==> src/rtl/instruction_fetch_pkg.sv <==
// Shared CPU definitions: default widths, reset PC, instruction field
// bounds and the fetch FSM state encodings.
package instruction_fetch_pkg;

  localparam int ADDR_WIDTH_DEF = 28;
  localparam int DATA_WIDTH_DEF = 32;
  localparam logic [27:0] RESET_PC_DEF = 28'h0000100;

  // Instruction field bounds: opcode [31:28], operand [27:0]
  localparam int OPC_MSB     = 31;
  localparam int OPC_LSB     = 28;
  localparam int OPERAND_MSB = 27;

  // Fetch FSM encodings
  localparam logic [2:0] S_IDLE   = 3'd0;
  localparam logic [2:0] S_REQ    = 3'd1;
  localparam logic [2:0] S_WAIT   = 3'd2;
  localparam logic [2:0] S_VALID  = 3'd3;
  localparam logic [2:0] S_HALTED = 3'd4;

  typedef enum logic [2:0] {
    ST_IDLE   = S_IDLE,
    ST_REQ    = S_REQ,
    ST_WAIT   = S_WAIT,
    ST_VALID  = S_VALID,
    ST_HALTED = S_HALTED
  } fetch_state_e;

  // Width of the read-latency counter (latency range 1..4)
  localparam int LAT_W = 3;

endpackage

==> src/rtl/instruction_fetch.sv <==
// Instruction fetch stage: owns the PC, reads instruction words from a
// synchronous RAM and hands them to execute over a valid/ready handshake.
// Execute can redirect, skip one word, or halt the stage.
module instruction_fetch
  import instruction_fetch_pkg::*;
#(
  parameter int                    ADDR_WIDTH   = ADDR_WIDTH_DEF,
  parameter int                    DATA_WIDTH   = DATA_WIDTH_DEF,
  parameter logic [ADDR_WIDTH-1:0] RESET_PC     = ADDR_WIDTH'(RESET_PC_DEF),
  parameter int                    READ_LATENCY = 1
) (
  input  logic                  clk,
  input  logic                  rst_n,
  input  logic                  start,
  output logic [ADDR_WIDTH-1:0] mem_addr,
  output logic                  mem_cs,
  output logic                  mem_oe,
  output logic                  mem_we,
  input  logic [DATA_WIDTH-1:0] mem_rdata,
  output logic                  ir_valid,
  input  logic                  ir_ready,
  output logic [DATA_WIDTH-1:0] ir_data,
  output logic [ADDR_WIDTH-1:0] ir_pc,
  input  logic                  redirect_valid,
  input  logic [ADDR_WIDTH-1:0] redirect_addr,
  input  logic                  skip,
  input  logic                  halt,
  output logic [ADDR_WIDTH-1:0] pc,
  output logic                  halted
);

  fetch_state_e          state_r;
  logic [ADDR_WIDTH-1:0] pc_r;
  logic [LAT_W-1:0]      cnt_r;
  logic [ADDR_WIDTH-1:0] mem_addr_r;
  logic                  mem_cs_r;
  logic                  mem_oe_r;
  logic                  ir_valid_r;
  logic [DATA_WIDTH-1:0] ir_data_r;
  logic [ADDR_WIDTH-1:0] ir_pc_r;
  logic                  halted_r;

  logic                  sample_s;
  logic                  jump_s;
  logic [ADDR_WIDTH-1:0] req_pc_s;

  // Target PC for the next request: redirect beats skip; a skip on the
  // data-sample cycle also absorbs the normal increment (pc+2).
  always_comb begin
    sample_s = (state_r == ST_WAIT) && (cnt_r == LAT_W'(1));
    jump_s   = redirect_valid || skip;
    req_pc_s = pc_r;
    if (redirect_valid) begin
      req_pc_s = redirect_addr;
    end else if (skip) begin
      if (sample_s) begin
        req_pc_s = pc_r + ADDR_WIDTH'(2);
      end else begin
        req_pc_s = pc_r + ADDR_WIDTH'(1);
      end
    end else begin
      req_pc_s = pc_r;
    end
  end

  // Fetch FSM with registered RAM controls and instruction outputs
  always_ff @(posedge clk or negedge rst_n) begin
    if (!rst_n) begin
      state_r    <= ST_IDLE;
      pc_r       <= RESET_PC;
      cnt_r      <= LAT_W'(0);
      mem_addr_r <= ADDR_WIDTH'(0);
      mem_cs_r   <= 1'b0;
      mem_oe_r   <= 1'b0;
      ir_valid_r <= 1'b0;
      ir_data_r  <= DATA_WIDTH'(0);
      ir_pc_r    <= ADDR_WIDTH'(0);
      halted_r   <= 1'b0;
    end else begin
      case (state_r)
        ST_IDLE: begin
          if (start) begin
            state_r    <= ST_REQ;
            mem_addr_r <= pc_r;
            mem_cs_r   <= 1'b1;
            mem_oe_r   <= 1'b1;
          end
        end
        ST_REQ, ST_WAIT, ST_VALID: begin
          if (halt) begin
            state_r    <= ST_HALTED;
            halted_r   <= 1'b1;
            ir_valid_r <= 1'b0;
            mem_cs_r   <= 1'b0;
            mem_oe_r   <= 1'b0;
          end else if (jump_s || (state_r == ST_VALID && ir_ready)) begin
            // Any in-flight read is dropped; reissue at the new PC
            state_r    <= ST_REQ;
            pc_r       <= req_pc_s;
            mem_addr_r <= req_pc_s;
            mem_cs_r   <= 1'b1;
            mem_oe_r   <= 1'b1;
            ir_valid_r <= 1'b0;
          end else if (state_r == ST_REQ) begin
            state_r <= ST_WAIT;
            cnt_r   <= LAT_W'(READ_LATENCY);
          end else if (sample_s) begin
            state_r    <= ST_VALID;
            ir_data_r  <= mem_rdata;
            ir_pc_r    <= pc_r;
            pc_r       <= pc_r + ADDR_WIDTH'(1);
            ir_valid_r <= 1'b1;
            mem_cs_r   <= 1'b0;
            mem_oe_r   <= 1'b0;
          end else if (state_r == ST_WAIT) begin
            cnt_r <= cnt_r - LAT_W'(1);
          end else begin
            state_r <= state_r;
          end
        end
        ST_HALTED: begin
          state_r <= ST_HALTED;
        end
        default: begin
          state_r    <= ST_IDLE;
          mem_cs_r   <= 1'b0;
          mem_oe_r   <= 1'b0;
          ir_valid_r <= 1'b0;
        end
      endcase
    end
  end

  assign mem_addr = mem_addr_r;
  assign mem_cs   = mem_cs_r;
  assign mem_oe   = mem_oe_r;
  assign mem_we   = 1'b0;
  assign ir_valid = ir_valid_r;
  assign ir_data  = ir_data_r;
  assign ir_pc    = ir_pc_r;
  assign pc       = pc_r;
  assign halted   = halted_r;

endmodule

==> config.mk <==
export PLATFORM = asap7
export DESIGN_NAME = instruction_fetch
export DESIGN_NICKNAME = d
export VERILOG_FILES = /design/src/rtl/instruction_fetch_pkg.sv /design/src/rtl/instruction_fetch.sv
export SDC_FILE = /design/constraint.sdc
export NUM_CORES = 1
export LEC_CHECK = 0
export BUFFER_PORTS_ARGS = -buffer_cell BUFx2_ASAP7_75t_R
export CAP_MARGIN = 0
export CORE_MARGIN = 1
export CORE_UTILIZATION = 48
export CORNER = TC
export DETAILED_ROUTE_END_ITERATION = 12
export GPL_TIMING_DRIVEN = 0
export PLACE_DENSITY_LB_ADDON = 0.08
export SLEW_MARGIN = 20
export SYNTH_ARGS = -nofsm -noshare
export SYNTH_HDL_FRONTEND = slang
export SYNTH_SLANG_ARGS = --single-unit
==> constraint.sdc <==
# times in ps, capacitances in fF
create_clock -name clk -period 450 [get_ports clk]
set_clock_uncertainty 20 [all_clocks]
set_input_delay 22.5 -clock clk [delete_from_list [all_inputs] [get_ports clk]]
set_output_delay 22.5 -clock clk [all_outputs]
set_load 0.5 [all_outputs]
==> flow_results.xml, run 1 <==
<?xml version="1.0" encoding="UTF-8"?>
<metrics>
  <group name="detailed_routing">
    <metric name="routed-wl-m3" unit="um">1690</metric>
    <metric name="route.vias.total" unit="">10900</metric>
    <metric name="routed_via_density" unit="">7.07</metric>
    <metric name="dr.pass1.iters" unit="">4</metric>
    <metric name="drcViolationCount" unit="">0</metric>
    <metric name="detailedRoute.firstIterationViolations" unit="">286</metric>
    <metric name="m4RoutedLength" unit="um">473</metric>
    <metric name="detail_route.wirelength" unit="um">3510</metric>
    <metric name="antenna_left" unit="">0</metric>
    <metric name="detail_route.wirelength.m2" unit="um">1220</metric>
    <metric name="routed_wire_length_per_instance" unit="um">2.28</metric>
  </group>
  <group name="sta">
    <metric name="timing.final.setup_violations" unit="">0</metric>
    <metric name="worst_relative_slew_slack" unit="%">44.9</metric>
    <metric name="unrepaired_setup_endpoints_after_global_routing" unit="">no</metric>
    <metric name="fin_crit_sh" unit="%">97.0</metric>
    <metric name="worst_slew_pin_slew" unit="ps">176</metric>
    <metric name="timing_max_transition_violations_final" unit="">0</metric>
    <metric name="fmax" unit="GHz">2.29</metric>
    <metric name="post-route-min-period" unit="ps">437</metric>
    <metric name="fin_ws" unit="ps">13.5</metric>
    <metric name="hold-worst-slack" unit="ps">-0.472</metric>
    <metric name="timing.final.hold_violations" unit="">2</metric>
    <metric name="fin_setup_tns" unit="ps">0</metric>
  </group>
  <group name="clocking">
    <metric name="cts_tree" unit="">done</metric>
    <metric name="clk_pin_slew" unit="ps">18</metric>
    <metric name="post_cts_setup_buffers" unit="">0</metric>
    <metric name="tritoncts_num_sinks" unit="">125</metric>
    <metric name="clock_tree.buffer_depth" unit="">2</metric>
    <metric name="tritoncts.num_buffers" unit="">17</metric>
    <metric name="insertion_delay" unit="ps">86</metric>
    <metric name="ctsRootBufferMaster" unit="">BUFx4_ASAP7_75t_R</metric>
    <metric name="cts_htree_levels" unit="">4</metric>
  </group>
  <group name="layout">
    <metric name="layout_commonest_cell" unit="">BUFx2_ASAP7_75t_R</metric>
    <metric name="filler_cells" unit="">1326</metric>
    <metric name="postLayoutCellArea" unit="um2">159</metric>
    <metric name="core_occupancy_in_the_finished_layout" unit="%">66.7</metric>
    <metric name="area_growth_syn_to_layout" unit="%">36.8</metric>
    <metric name="post_route_cells_drive_above_1_share" unit="%">49.8</metric>
    <metric name="antenna-diode-count" unit="">0</metric>
    <metric name="design.final.nets" unit="">1479</metric>
    <metric name="most-common-layout-cells" unit="">BUFx2_ASAP7_75t_R (439), INVx1_ASAP7_75t_R (144), DFFASRHQNx1_ASAP7_75t_R (125), TIEHIx1_ASAP7_75t_R (125), AO21x1_ASAP7_75t_R (85)</metric>
  </group>
  <group name="synthesis">
    <metric name="syn-mean-instance-area" unit="um2">0.131</metric>
    <metric name="yosys_register_bits" unit="">125</metric>
    <metric name="synth.top_cells.by_area" unit="">DFFASRHQNx1_ASAP7_75t_R (41%), AO21x1_ASAP7_75t_R (6.4%), OA21x2_ASAP7_75t_R (6.2%)</metric>
    <metric name="async_set_reset_flop_share_out_of_synthesis" unit="%">100</metric>
    <metric name="yosysSeqAreaShare" unit="%">40.7</metric>
    <metric name="synth_top_cell_area_share" unit="%">40.7</metric>
    <metric name="cell_area_after_synthesis" unit="um2">116</metric>
    <metric name="synth_cell_types" unit="">40</metric>
    <metric name="synth-warning-count" unit="">1</metric>
    <metric name="netlist_instances" unit="">887</metric>
    <metric name="synthFlopType" unit="">DFFASRHQNx1_ASAP7_75t_R</metric>
    <metric name="synth_top_area_cell" unit="">DFFASRHQNx1_ASAP7_75t_R</metric>
  </group>
  <group name="worst_setup_path">
    <metric name="cp_data_required_time" unit="ps">496</metric>
    <metric name="crit_family" unit="">buffers and inverters</metric>
    <metric name="cell_chain_of_the_critical_path" unit="">AND4x1 -&gt; NAND2x1 -&gt; BUFx2 -&gt; AOI21x1 -&gt; AND2x2 -&gt; BUFx2 -&gt; BUFx2 -&gt; AO21x1 -&gt; BUFx2</metric>
    <metric name="arrival" unit="ps">483</metric>
    <metric name="crit_path_frequent_cell" unit="">BUFx2_ASAP7_75t_R</metric>
    <metric name="critPathCaptureType" unit="">register</metric>
    <metric name="crit_buf_inv" unit="">4</metric>
    <metric name="r2r_setup_slk" unit="ps">13</metric>
    <metric name="cp-start-kind" unit="">register</metric>
    <metric name="critical_path_class" unit="">register to register</metric>
    <metric name="crit_slowest_cell" unit="">DFFASRHQNx1_ASAP7_75t_R</metric>
    <metric name="r2r_cells" unit="">9</metric>
    <metric name="critPathMaxFanout" unit="">10</metric>
    <metric name="worstSetupPathDepth" unit="">9</metric>
    <metric name="worstReg2RegEnd" unit="">ir_data[21]$_DFFE_PN0P_</metric>
    <metric name="critical_path.reg2reg.startpoint" unit="">cnt_r[1]$_DFFE_PN0P_</metric>
    <metric name="max_stage_delay" unit="ps">78</metric>
  </group>
  <group name="die">
    <metric name="coreArea" unit="um2">239</metric>
    <metric name="num_rows" unit="">57</metric>
    <metric name="floorplan.initialDensity" unit="%">48.8</metric>
    <metric name="fp.dieW" unit="um">17.6</metric>
    <metric name="dieArea" unit="um2">309</metric>
    <metric name="design.portCount" unit="">188</metric>
    <metric name="dieHeight" unit="um">17.6</metric>
  </group>
  <group name="global_routing">
    <metric name="grt_start_max_net_pins" unit="">51</metric>
    <metric name="overflow_left_after_global_routing" unit="">0</metric>
    <metric name="grt_pass1_wl" unit="um">5320</metric>
    <metric name="via_count_of_the_first_global_routing_pass" unit="">9817</metric>
    <metric name="groute.usage.overall" unit="%">13.8</metric>
  </group>
  <group name="place">
    <metric name="dpl_worst_slack" unit="ps">-0.576</metric>
    <metric name="dp.final_hpwl" unit="um">2460</metric>
    <metric name="detailed_place.area" unit="um2">139</metric>
    <metric name="io_buffer_count" unit="">185</metric>
    <metric name="place.gp.congestion" unit="">0.592</metric>
  </group>
  <group name="power">
    <metric name="power.leakage" unit="uW">0.120</metric>
    <metric name="max-vdd-ir-drop" unit="mV">4.86</metric>
    <metric name="powerDensity" unit="nW/um2">13100</metric>
  </group>
  <group name="outcome">
    <metric name="failed_checks" unit="">negative hold slack</metric>
    <metric name="run_status" unit="">complete, but fails checks</metric>
  </group>
  <group name="run">
    <metric name="timing.max_cap.violations" unit="">0</metric>
  </group>
  <group name="min_path">
    <metric name="hp-class" unit="">input port to async pin</metric>
  </group>
</metrics>
[through the flow]
| stage | power [uW] | instances |
|---|---|---|
| 2_1_floorplan | 1360 | 1011 |
| 3_3_place_gp | 1660 | 1310 |
| 3_5_place_dp | 1670 | 1312 |
| 4_1_cts | 2080 | 1539 |
| 5_1_grt | 2160 | 1539 |
| 6_report | 2090 | 1539 |
[how the worst max path moves through the flow]
stage | from | endpoint
after floorplan | pc[14]$_DFFE_PN0P_ | pc[24]$_DFFE_PN0P_
after global placement | state_r[1]$_DFFE_PN0P_ | mem_addr[12]$_DFFE_PN0P_
after detailed placement | state_r[1]$_DFFE_PN0P_ | mem_addr[15]$_DFFE_PN0P_
after CTS | state_r[1]$_DFFE_PN0P_ | mem_addr[15]$_DFFE_PN0P_
after global routing | cnt_r[1]$_DFFE_PN0P_ | ir_data[18]$_DFFE_PN0P_
final | cnt_r[1]$_DFFE_PN0P_ | ir_data[21]$_DFFE_PN0P_
[area by class of cell]
class | instances | area (um2) | share of cell area [%]
multi-input combinational | 542 | 56.8 | 35.7
sequential | 125 | 47.4 | 29.8
timing repair buffer | 382 | 28.6 | 18.0
inverter | 144 | 6.30 | 3.96
buffer | 74 | 5.85 | 3.67
tie | 126 | 5.51 | 3.46
clock buffer | 19 | 3.65 | 2.29
tap | 114 | 3.32 | 2.09
clock inverter | 13 | 1.74 | 1.09
[worst register-to-register path, stage delays in order, from the launching register on]
cell and delay (ps):
DFFASRHQNx1_ASAP7_75t_R 78, AND4x1_ASAP7_75t_R 51, NAND2x1_ASAP7_75t_R 36, BUFx2_ASAP7_75t_R 49
AOI21x1_ASAP7_75t_R 23, AND2x2_ASAP7_75t_R 30, BUFx2_ASAP7_75t_R 38, BUFx2_ASAP7_75t_R 46
AO21x1_ASAP7_75t_R 27, BUFx2_ASAP7_75t_R 18
[state kept, by name (all words and copies together) (netlist names)]
register  flops
pc           28
ir_valid      1
ir_data      32
state_r       3
mem_addr     28
mem_oe        1
halted        1
cnt_r         3
ir_pc        28
[cell usage after synthesis (all sizes together), types with 9 or more instances]
cell type,instances
AOI21,12
NAND2,30
AND2,51
XNOR2,21
OR2,43
AND3,21
OA211,33
AO21,86
BUF,74
OA21,71
INV,144
NOR2,17
OR5,9
OAI21,19
AOI211,9
DFFASRHQN,125
OR3,37
OR4,28
[timing repair]
item / in CTS / in global routing
hold buffers: 195 / 0
endpoints found under the hold margin: 213 / 0
gates resized for setup: 1 / 1
setup endpoints to repair: 4 / 4
pin swaps: 0 / 0
[report_power, final]
part	leakage, uW	switching [uW]	internal (uW)
Combinational	0.0900	527	576
Clock	0.00703	162	184
Sequential	0.0230	77.6	564
Total	0.120	767	1320
[layer usage]
metal  global-route usage (%)  share of wire (%)  vias to the layer above
M1                          -                  -                     3912
M6                          0              0.085                        0
M5                       3.24                3.5                        4
M7                          0                  0                        -
M3                       28.1                 48                      907
M2                       32.4                 35                     5940
M4                       3.70                 13                      124
[kinds of logic (layout without fill, tap and decap cells)]
group                     Yosys count  in the layout  synth area share [%]
AOI/OAI and AO/OA                 269            269                  25.6
other                               2            126                0.0752
xor gates and xnor gates           21             21                  2.97
DFF                               125            125                  40.7
and+or+nand+nor                   252            252                  20.2
buffers and inverters             218            632                  10.4
No activity file was read; power rests on OpenSTA's default activity.
==> run 2, diff against run 1 <==
- ABC_AREA: unset -> 1
- ABC_CLOCK_PERIOD_IN_PS: unset -> 450
==> run 2 against run 1 <==
  * Sequential power down 29%
  * Largest power group unchanged
  * Register-to-register slack improved by 23 ps
  * Hold slack got worse by 3.5 ps
  * Critical path depth grew 3
  * Wire length up 3.4%
  * Global-route usage decreased by 0.29 points
  * Via count up 1.7%
  * Fmax increased by 5.5%
  * The flow still finishes with violations (negative hold slack)
  * Die area increased by 6.3%
==> flow_results.xml, run 2 <==
<?xml version="1.0" encoding="UTF-8"?>
<metrics>
  <group name="synthesis">
    <metric name="cell_area_after_synthesis" unit="um2">125</metric>
    <metric name="synthTopCellsByCount" unit="">INVx1_ASAP7_75t_R (157), AO21x1_ASAP7_75t_R (135), DFFASRHQNx1_ASAP7_75t_R (125)</metric>
    <metric name="synth_top_area_cell" unit="">DFFASRHQNx1_ASAP7_75t_R</metric>
    <metric name="netlist_instances" unit="">984</metric>
    <metric name="synth_cell_types" unit="">34</metric>
    <metric name="synth.top_cells.by_area" unit="">DFFASRHQNx1_ASAP7_75t_R (38%), AO21x1_ASAP7_75t_R (9.5%), NAND2x1_ASAP7_75t_R (6.5%)</metric>
    <metric name="synthMostInstantiatedCell" unit="">INVx1_ASAP7_75t_R</metric>
    <metric name="synthFlopType" unit="">DFFASRHQNx1_ASAP7_75t_R</metric>
    <metric name="synth-warning-count" unit="">1</metric>
    <metric name="syn-mean-instance-area" unit="um2">0.127</metric>
    <metric name="yosysSeqAreaShare" unit="%">38.0</metric>
    <metric name="synth_top_cell_area_share" unit="%">38.0</metric>
    <metric name="yosys_register_bits" unit="">125</metric>
    <metric name="async_set_reset_flop_share_out_of_synthesis" unit="%">100</metric>
  </group>
  <group name="worst_setup_path">
    <metric name="critPathMaxFanout" unit="">6</metric>
    <metric name="critical_path_class" unit="">register to register</metric>
    <metric name="cp_data_required_time" unit="ps">494</metric>
    <metric name="critPathCaptureType" unit="">register</metric>
    <metric name="cp-start-kind" unit="">register</metric>
    <metric name="arrival" unit="ps">458</metric>
  </group>
  <group name="power">
    <metric name="powerDensity" unit="nW/um2">10600</metric>
    <metric name="max-vdd-ir-drop" unit="mV">4.52</metric>
    <metric name="power.leakage" unit="uW">0.131</metric>
  </group>
  <group name="clocking">
    <metric name="hold_fix_buffers_cts" unit="">216</metric>
    <metric name="clk_pin_slew" unit="ps">17</metric>
    <metric name="clock_tree.buffer_depth" unit="">2</metric>
    <metric name="post_cts_setup_buffers" unit="">0</metric>
    <metric name="post_cts_resize_count" unit="">0</metric>
    <metric name="tritoncts_num_sinks" unit="">125</metric>
    <metric name="insertion_delay" unit="ps">86</metric>
    <metric name="cts_htree_levels" unit="">4</metric>
    <metric name="cts_tree" unit="">done</metric>
    <metric name="ctsRootBufferMaster" unit="">BUFx4_ASAP7_75t_R</metric>
    <metric name="tritoncts.num_buffers" unit="">17</metric>
  </group>
  <group name="outcome">
    <metric name="failed_checks" unit="">negative hold slack</metric>
    <metric name="run_status" unit="">complete, but fails checks</metric>
  </group>
  <group name="die">
    <metric name="design.portCount" unit="">188</metric>
    <metric name="dieArea" unit="um2">328</metric>
    <metric name="fp.dieW" unit="um">18.1</metric>
    <metric name="dieHeight" unit="um">18.1</metric>
    <metric name="num_rows" unit="">59</metric>
    <metric name="coreArea" unit="um2">255</metric>
    <metric name="floorplan.initialDensity" unit="%">48.8</metric>
  </group>
  <group name="detailed_routing">
    <metric name="route.vias.total" unit="">11100</metric>
    <metric name="drcViolationCount" unit="">0</metric>
    <metric name="antenna_left" unit="">0</metric>
    <metric name="routed_via_density" unit="">6.67</metric>
    <metric name="m4RoutedLength" unit="um">381</metric>
    <metric name="routed_wire_length_per_instance" unit="um">2.19</metric>
    <metric name="routed-wl-m3" unit="um">1820</metric>
    <metric name="detailedRoute.firstIterationViolations" unit="">185</metric>
    <metric name="dr.pass1.iters" unit="">4</metric>
    <metric name="detail_route.wirelength" unit="um">3630</metric>
    <metric name="detail_route.wirelength.m2" unit="um">1300</metric>
  </group>
  <group name="sta">
    <metric name="fin_crit_sh" unit="%">92.0</metric>
    <metric name="fmax" unit="GHz">2.42</metric>
    <metric name="timing.final.hold_violations" unit="">1</metric>
    <metric name="unrepaired_setup_endpoints_after_global_routing" unit="">no</metric>
    <metric name="timing_max_transition_violations_final" unit="">0</metric>
    <metric name="fin_setup_tns" unit="ps">0</metric>
    <metric name="post-route-min-period" unit="ps">414</metric>
    <metric name="timing.final.setup_violations" unit="">0</metric>
    <metric name="worst_slew_pin_slew" unit="ps">205</metric>
    <metric name="hold-worst-slack" unit="ps">-3.97</metric>
    <metric name="worst_relative_slew_slack" unit="%">35.8</metric>
  </group>
  <group name="global_routing">
    <metric name="groute.usage.overall" unit="%">13.5</metric>
    <metric name="via_count_of_the_first_global_routing_pass" unit="">10300</metric>
    <metric name="grt_start_max_net_pins" unit="">55</metric>
    <metric name="overflow_left_after_global_routing" unit="">0</metric>
    <metric name="grt_pass1_wl" unit="um">5520</metric>
  </group>
  <group name="layout">
    <metric name="post_route_cells_drive_above_1_share" unit="%">38.8</metric>
    <metric name="antenna-diode-count" unit="">0</metric>
    <metric name="number_of_flip_flops_under_the_largest_register_name" unit="">32</metric>
    <metric name="most-common-layout-cells" unit="">BUFx2_ASAP7_75t_R (454), INVx1_ASAP7_75t_R (157), AO21x1_ASAP7_75t_R (135), DFFASRHQNx1_ASAP7_75t_R (125), TIEHIx1_ASAP7_75t_R (125)</metric>
    <metric name="area_growth_syn_to_layout" unit="%">35.6</metric>
    <metric name="design.final.nets" unit="">1597</metric>
    <metric name="layout_commonest_cell" unit="">BUFx2_ASAP7_75t_R</metric>
    <metric name="filler_cells" unit="">1489</metric>
  </group>
  <group name="place">
    <metric name="io_buffer_count" unit="">185</metric>
    <metric name="dp.final_hpwl" unit="um">2640</metric>
    <metric name="place.gp.congestion" unit="">0.637</metric>
  </group>
  <group name="min_path">
    <metric name="hp-class" unit="">input port to async pin</metric>
  </group>
  <group name="run">
    <metric name="timing.max_cap.violations" unit="">0</metric>
  </group>
</metrics>
-- run 2: cell families (layout without fill, tap and decap cells) --
family	after synthesis	after routing	share of synthesized area [%]
AOI/OAI and AO/OA	301	301	25.9
xor gates and xnor gates	26	26	3.37
other	2	126	0.0702
and+or+nand+nor	302	302	22.5
buffers and inverters	228	662	10.1
DFF	125	125	38.0
-- run 2: path summary, 6_finish.rpt --
| path | cells past startpoint | startpoint | end | slack (ps) |
|---|---|---|---|---|
| max | 12 | pc[3]$_DFFE_PN0P_ | pc[24]$_DFFE_PN0P_ | 36 |
| min | 4 | rst_n | mem_addr[2]$_DFFE_PN0P_ | -4 |
| max reg2reg | 12 | pc[3]$_DFFE_PN0P_ | pc[24]$_DFFE_PN0P_ | 36 |
| min reg2reg | 1 | mem_addr[1]$_DFFE_PN0P_ | mem_addr[1]$_DFFE_PN0P_ | 37 |
| max in group asynchronous | 5 | rst_n | mem_addr[11]$_DFFE_PN0P_ | 284 |
| min in group clk | 5 | redirect_valid | mem_addr[0]$_DFFE_PN0P_ | 1 |
-- run 2: per-stage QoR --
step	setup slack [ps]	total power (uW)	instance area [um2]	util, %	instances
finish	36.2	1800	169	66.2	1660
global route	25.8	1870	169	66.2	1660
CTS	42.5	1800	169	66.2	1660
detailed placement	50.5	1420	148	57.8	1413
global placement	51.7	1410	147	57.5	1411
floorplan	102	1190	130	-	1108
-- run 2: final cells by class --
cell class / count / area (um2) / area share (%)
Clock inverter: 13 / 1.94 / 1.15
Tap cell: 118 / 3.44 / 2.04
Timing Repair Buffer: 403 / 30.0 / 17.8
Clock buffer: 18 / 3.57 / 2.11
Multi-Input combinational cell: 629 / 64.6 / 38.2
Buffer: 67 / 5.39 / 3.19
Sequential cell: 125 / 47.4 / 28.0
Inverter: 161 / 7.17 / 4.24
Tie cell: 126 / 5.51 / 3.26
-- run 2: where the power goes --
| group | internal (uW) | switching [uW] | leakage (uW) |
|---|---|---|---|
| combinational | 429 | 568 | 0.105 |
| sequential | 395 | 62.4 | 0.0198 |
| clock | 182 | 164 | 0.00695 |
| total | 1010 | 794 | 0.131 |
-- run 2: metal layers --
layer | share of wire (%) | vias to the layer above | GRT usage [%]
M5 | 3.5 | 0 | 3.01
M1 | - | 4147 | -
M3 | 50 | 780 | 28.3
M6 | 0 | 0 | 0
M4 | 10 | 147 | 3.23
M7 | 0 | - | 0
M2 | 36 | 6001 | 31.3
-- run 2: worst max-delay path, stage by stage, from the launching register on --
cell and delay, ps:
DFFASRHQNx1_ASAP7_75t_R 78, NOR2x1_ASAP7_75t_R 34, NAND2x2_ASAP7_75t_R 30, NOR2x1_ASAP7_75t_R 45
NAND2x1_ASAP7_75t_R 47, NOR2x1_ASAP7_75t_R 24, OAI21x1_ASAP7_75t_R 16, AOI21x1_ASAP7_75t_R 13
OAI21x1_ASAP7_75t_R 14, BUFx2_ASAP7_75t_R 23, NOR2x1_ASAP7_75t_R 10, BUFx2_ASAP7_75t_R 25
OAI21x1_ASAP7_75t_R 11
==> run 3, diff against run 2 <==
- ABC_CLOCK_PERIOD_IN_PS: 450 -> 490
- clock period: 450 -> 490 ps (I/O delays scaled with it)
==> run 3 against run 2 <==
  * The run still ends with negative hold slack unresolved
  * Sequential share of layout area grew 0.24 points
  * Cell count shrank 1.2%
  * Critical path depth is the same
  * Clock-buffer cell count is the same
==> flow_results.xml, run 3 (synthesized netlist as in run 2, its figures left out) <==
<?xml version="1.0" encoding="UTF-8"?>
<metrics>
  <group name="sta">
    <metric name="hold-worst-slack" unit="ps">-2.53</metric>
    <metric name="fin_crit_sh" unit="%">84.1</metric>
    <metric name="fin_setup_tns" unit="ps">0</metric>
    <metric name="timing.final.setup_violations" unit="">0</metric>
    <metric name="unrepaired_setup_endpoints_after_global_routing" unit="">no</metric>
    <metric name="timing_max_transition_violations_final" unit="">0</metric>
    <metric name="timing.final.hold_violations" unit="">1</metric>
    <metric name="post-route-min-period" unit="ps">412</metric>
    <metric name="worst_relative_slew_slack" unit="%">34.6</metric>
    <metric name="fmax" unit="GHz">2.43</metric>
    <metric name="worst_slew_pin_slew" unit="ps">209</metric>
  </group>
  <group name="detailed_routing">
    <metric name="detail_route.wirelength" unit="um">3620</metric>
    <metric name="routed-wl-m3" unit="um">1810</metric>
    <metric name="drcViolationCount" unit="">0</metric>
    <metric name="detail_route.wirelength.m2" unit="um">1310</metric>
    <metric name="routed_wire_length_per_instance" unit="um">2.21</metric>
    <metric name="antenna_left" unit="">0</metric>
    <metric name="dr.pass1.iters" unit="">3</metric>
    <metric name="detailedRoute.firstIterationViolations" unit="">179</metric>
    <metric name="route.vias.total" unit="">11100</metric>
    <metric name="routed_via_density" unit="">6.78</metric>
    <metric name="m4RoutedLength" unit="um">381</metric>
  </group>
  <group name="global_routing">
    <metric name="overflow_left_after_global_routing" unit="">0</metric>
    <metric name="via_count_of_the_first_global_routing_pass" unit="">10100</metric>
    <metric name="grt_pass1_wl" unit="um">5440</metric>
    <metric name="groute.usage.overall" unit="%">13.3</metric>
    <metric name="grt_start_max_net_pins" unit="">55</metric>
  </group>
  <group name="place">
    <metric name="place.gp.congestion" unit="">0.637</metric>
    <metric name="io_buffer_count" unit="">185</metric>
    <metric name="cell_count_post_placement" unit="">1413</metric>
    <metric name="dp.final_hpwl" unit="um">2640</metric>
  </group>
  <group name="clocking">
    <metric name="clk_pin_slew" unit="ps">16</metric>
    <metric name="cts_htree_levels" unit="">4</metric>
    <metric name="insertion_delay" unit="ps">85</metric>
    <metric name="tritoncts_num_sinks" unit="">125</metric>
    <metric name="post_cts_resize_count" unit="">0</metric>
    <metric name="ctsRootBufferMaster" unit="">BUFx4_ASAP7_75t_R</metric>
    <metric name="clock_tree.buffer_depth" unit="">2</metric>
    <metric name="cts_tree" unit="">done</metric>
    <metric name="tritoncts.num_buffers" unit="">17</metric>
  </group>
  <group name="layout">
    <metric name="core_occupancy_in_the_finished_layout" unit="%">65.6</metric>
    <metric name="layoutNonFillerInstCount" unit="">1640</metric>
    <metric name="design.final.nets" unit="">1577</metric>
    <metric name="layout_commonest_cell" unit="">BUFx2_ASAP7_75t_R</metric>
    <metric name="post_route_cells_drive_above_1_share" unit="%">38.0</metric>
    <metric name="most-common-layout-cells" unit="">BUFx2_ASAP7_75t_R (434), INVx1_ASAP7_75t_R (157), AO21x1_ASAP7_75t_R (135), DFFASRHQNx1_ASAP7_75t_R (125), TIEHIx1_ASAP7_75t_R (125)</metric>
    <metric name="antenna-diode-count" unit="">0</metric>
    <metric name="number_of_flip_flops_under_the_largest_register_name" unit="">32</metric>
    <metric name="area_growth_syn_to_layout" unit="%">34.5</metric>
  </group>
  <group name="worst_setup_path">
    <metric name="cp-start-kind" unit="">register</metric>
    <metric name="critPathMaxFanout" unit="">6</metric>
    <metric name="arrival" unit="ps">456</metric>
    <metric name="cp_data_required_time" unit="ps">534</metric>
    <metric name="critPathCaptureType" unit="">register</metric>
    <metric name="critical_path_class" unit="">register to register</metric>
  </group>
  <group name="die">
    <metric name="design.portCount" unit="">188</metric>
    <metric name="floorplan.initialDensity" unit="%">48.8</metric>
    <metric name="dieArea" unit="um2">328</metric>
    <metric name="dieHeight" unit="um">18.1</metric>
    <metric name="num_rows" unit="">59</metric>
    <metric name="coreArea" unit="um2">255</metric>
    <metric name="fp.dieW" unit="um">18.1</metric>
  </group>
  <group name="outcome">
    <metric name="run_status" unit="">complete, but fails checks</metric>
    <metric name="failed_checks" unit="">negative hold slack</metric>
  </group>
  <group name="power">
    <metric name="power.leakage" unit="uW">0.129</metric>
    <metric name="max-vdd-ir-drop" unit="mV">4.14</metric>
    <metric name="powerDensity" unit="nW/um2">9830</metric>
  </group>
  <group name="run">
    <metric name="timing.max_cap.violations" unit="">0</metric>
  </group>
  <group name="min_path">
    <metric name="hp-class" unit="">input port to async pin</metric>
  </group>
</metrics>
## run 3: cell types whose count changed in the layout (fill, tap and decap cells not counted), sizes merged
cell  before  now
BUF      488  468
## run 3: layout make-up
cell class              count  area, um2
plain buffers              67       5.39
clock buffers              18       3.57
clock inverters            13       1.94
fillers                  1509       87.9
inverters                 161       7.17
multi-input cells         629       64.6
flip-flops and latches    125       47.4
well taps                 118       3.44
tie cells                 126       5.51
repair buffers            383       28.6
## run 3: worst paths after layout
kind / depth (start not counted) / start / slack, ps / end
setup / recovery: 12 / pc[3]$_DFFE_PN0P_ / 78 / pc[24]$_DFFE_PN0P_
hold / removal: 4 / rst_n / -3 / mem_addr[2]$_DFFE_PN0P_
setup reg to reg: 12 / pc[3]$_DFFE_PN0P_ / 78 / pc[24]$_DFFE_PN0P_
hold reg to reg: 1 / mem_addr[1]$_DFFE_PN0P_ / 37 / mem_addr[1]$_DFFE_PN0P_
max in group asynchronous: 5 / rst_n / 320 / ir_pc[27]$_DFFE_PN0P_
min in group clk: 7 / redirect_addr[27] / 1 / pc[27]$_DFFE_PN0P_
## run 3: metal layers
layer  up-vias  GRT usage, %  share of wire [%]
M6           0             0                  0
M4         157          3.23                 11
M7           -             0                  0
M1        4108             -                  -
M5           2          2.83                3.4
M3         795          27.9                 50
M2        6054          31.1                 36
## run 3: worst max-delay path, stage by stage (launching register included)
cell and delay (ps):
DFFASRHQNx1_ASAP7_75t_R 78, NOR2x1_ASAP7_75t_R 34, NAND2x2_ASAP7_75t_R 30, NOR2x1_ASAP7_75t_R 45
NAND2x1_ASAP7_75t_R 46, NOR2x1_ASAP7_75t_R 24, OAI21x1_ASAP7_75t_R 16, AOI21x1_ASAP7_75t_R 13
OAI21x1_ASAP7_75t_R 14, BUFx2_ASAP7_75t_R 22, NOR2x1_ASAP7_75t_R 10, BUFx2_ASAP7_75t_R 24
OAI21x1_ASAP7_75t_R 11
## run 3: timing repair
item / in CTS / in global routing
hold buffers: 188 / 8
endpoints found under the hold margin: 217 / 8
setup buffers: 0 / 0
## run 3: report_power, final
group	internal (uW)	total [uW]	switching [uW]	leakage (uW)
combinational	389	910	521	0.102
sequential	363	420	57.2	0.0198
clock	167	316	150	0.00695
total	919	1650	728	0.129
## run 3: stage by stage
stage	setup slack (ps)	cell area [um2]	power [uW]
4_1_cts	82.5	167	1650
5_1_grt	65.8	168	1710
2_1_floorplan	142	130	1090
6_report	78.0	168	1650
3_5_place_dp	90.5	148	1300
3_3_place_gp	91.7	147	1300
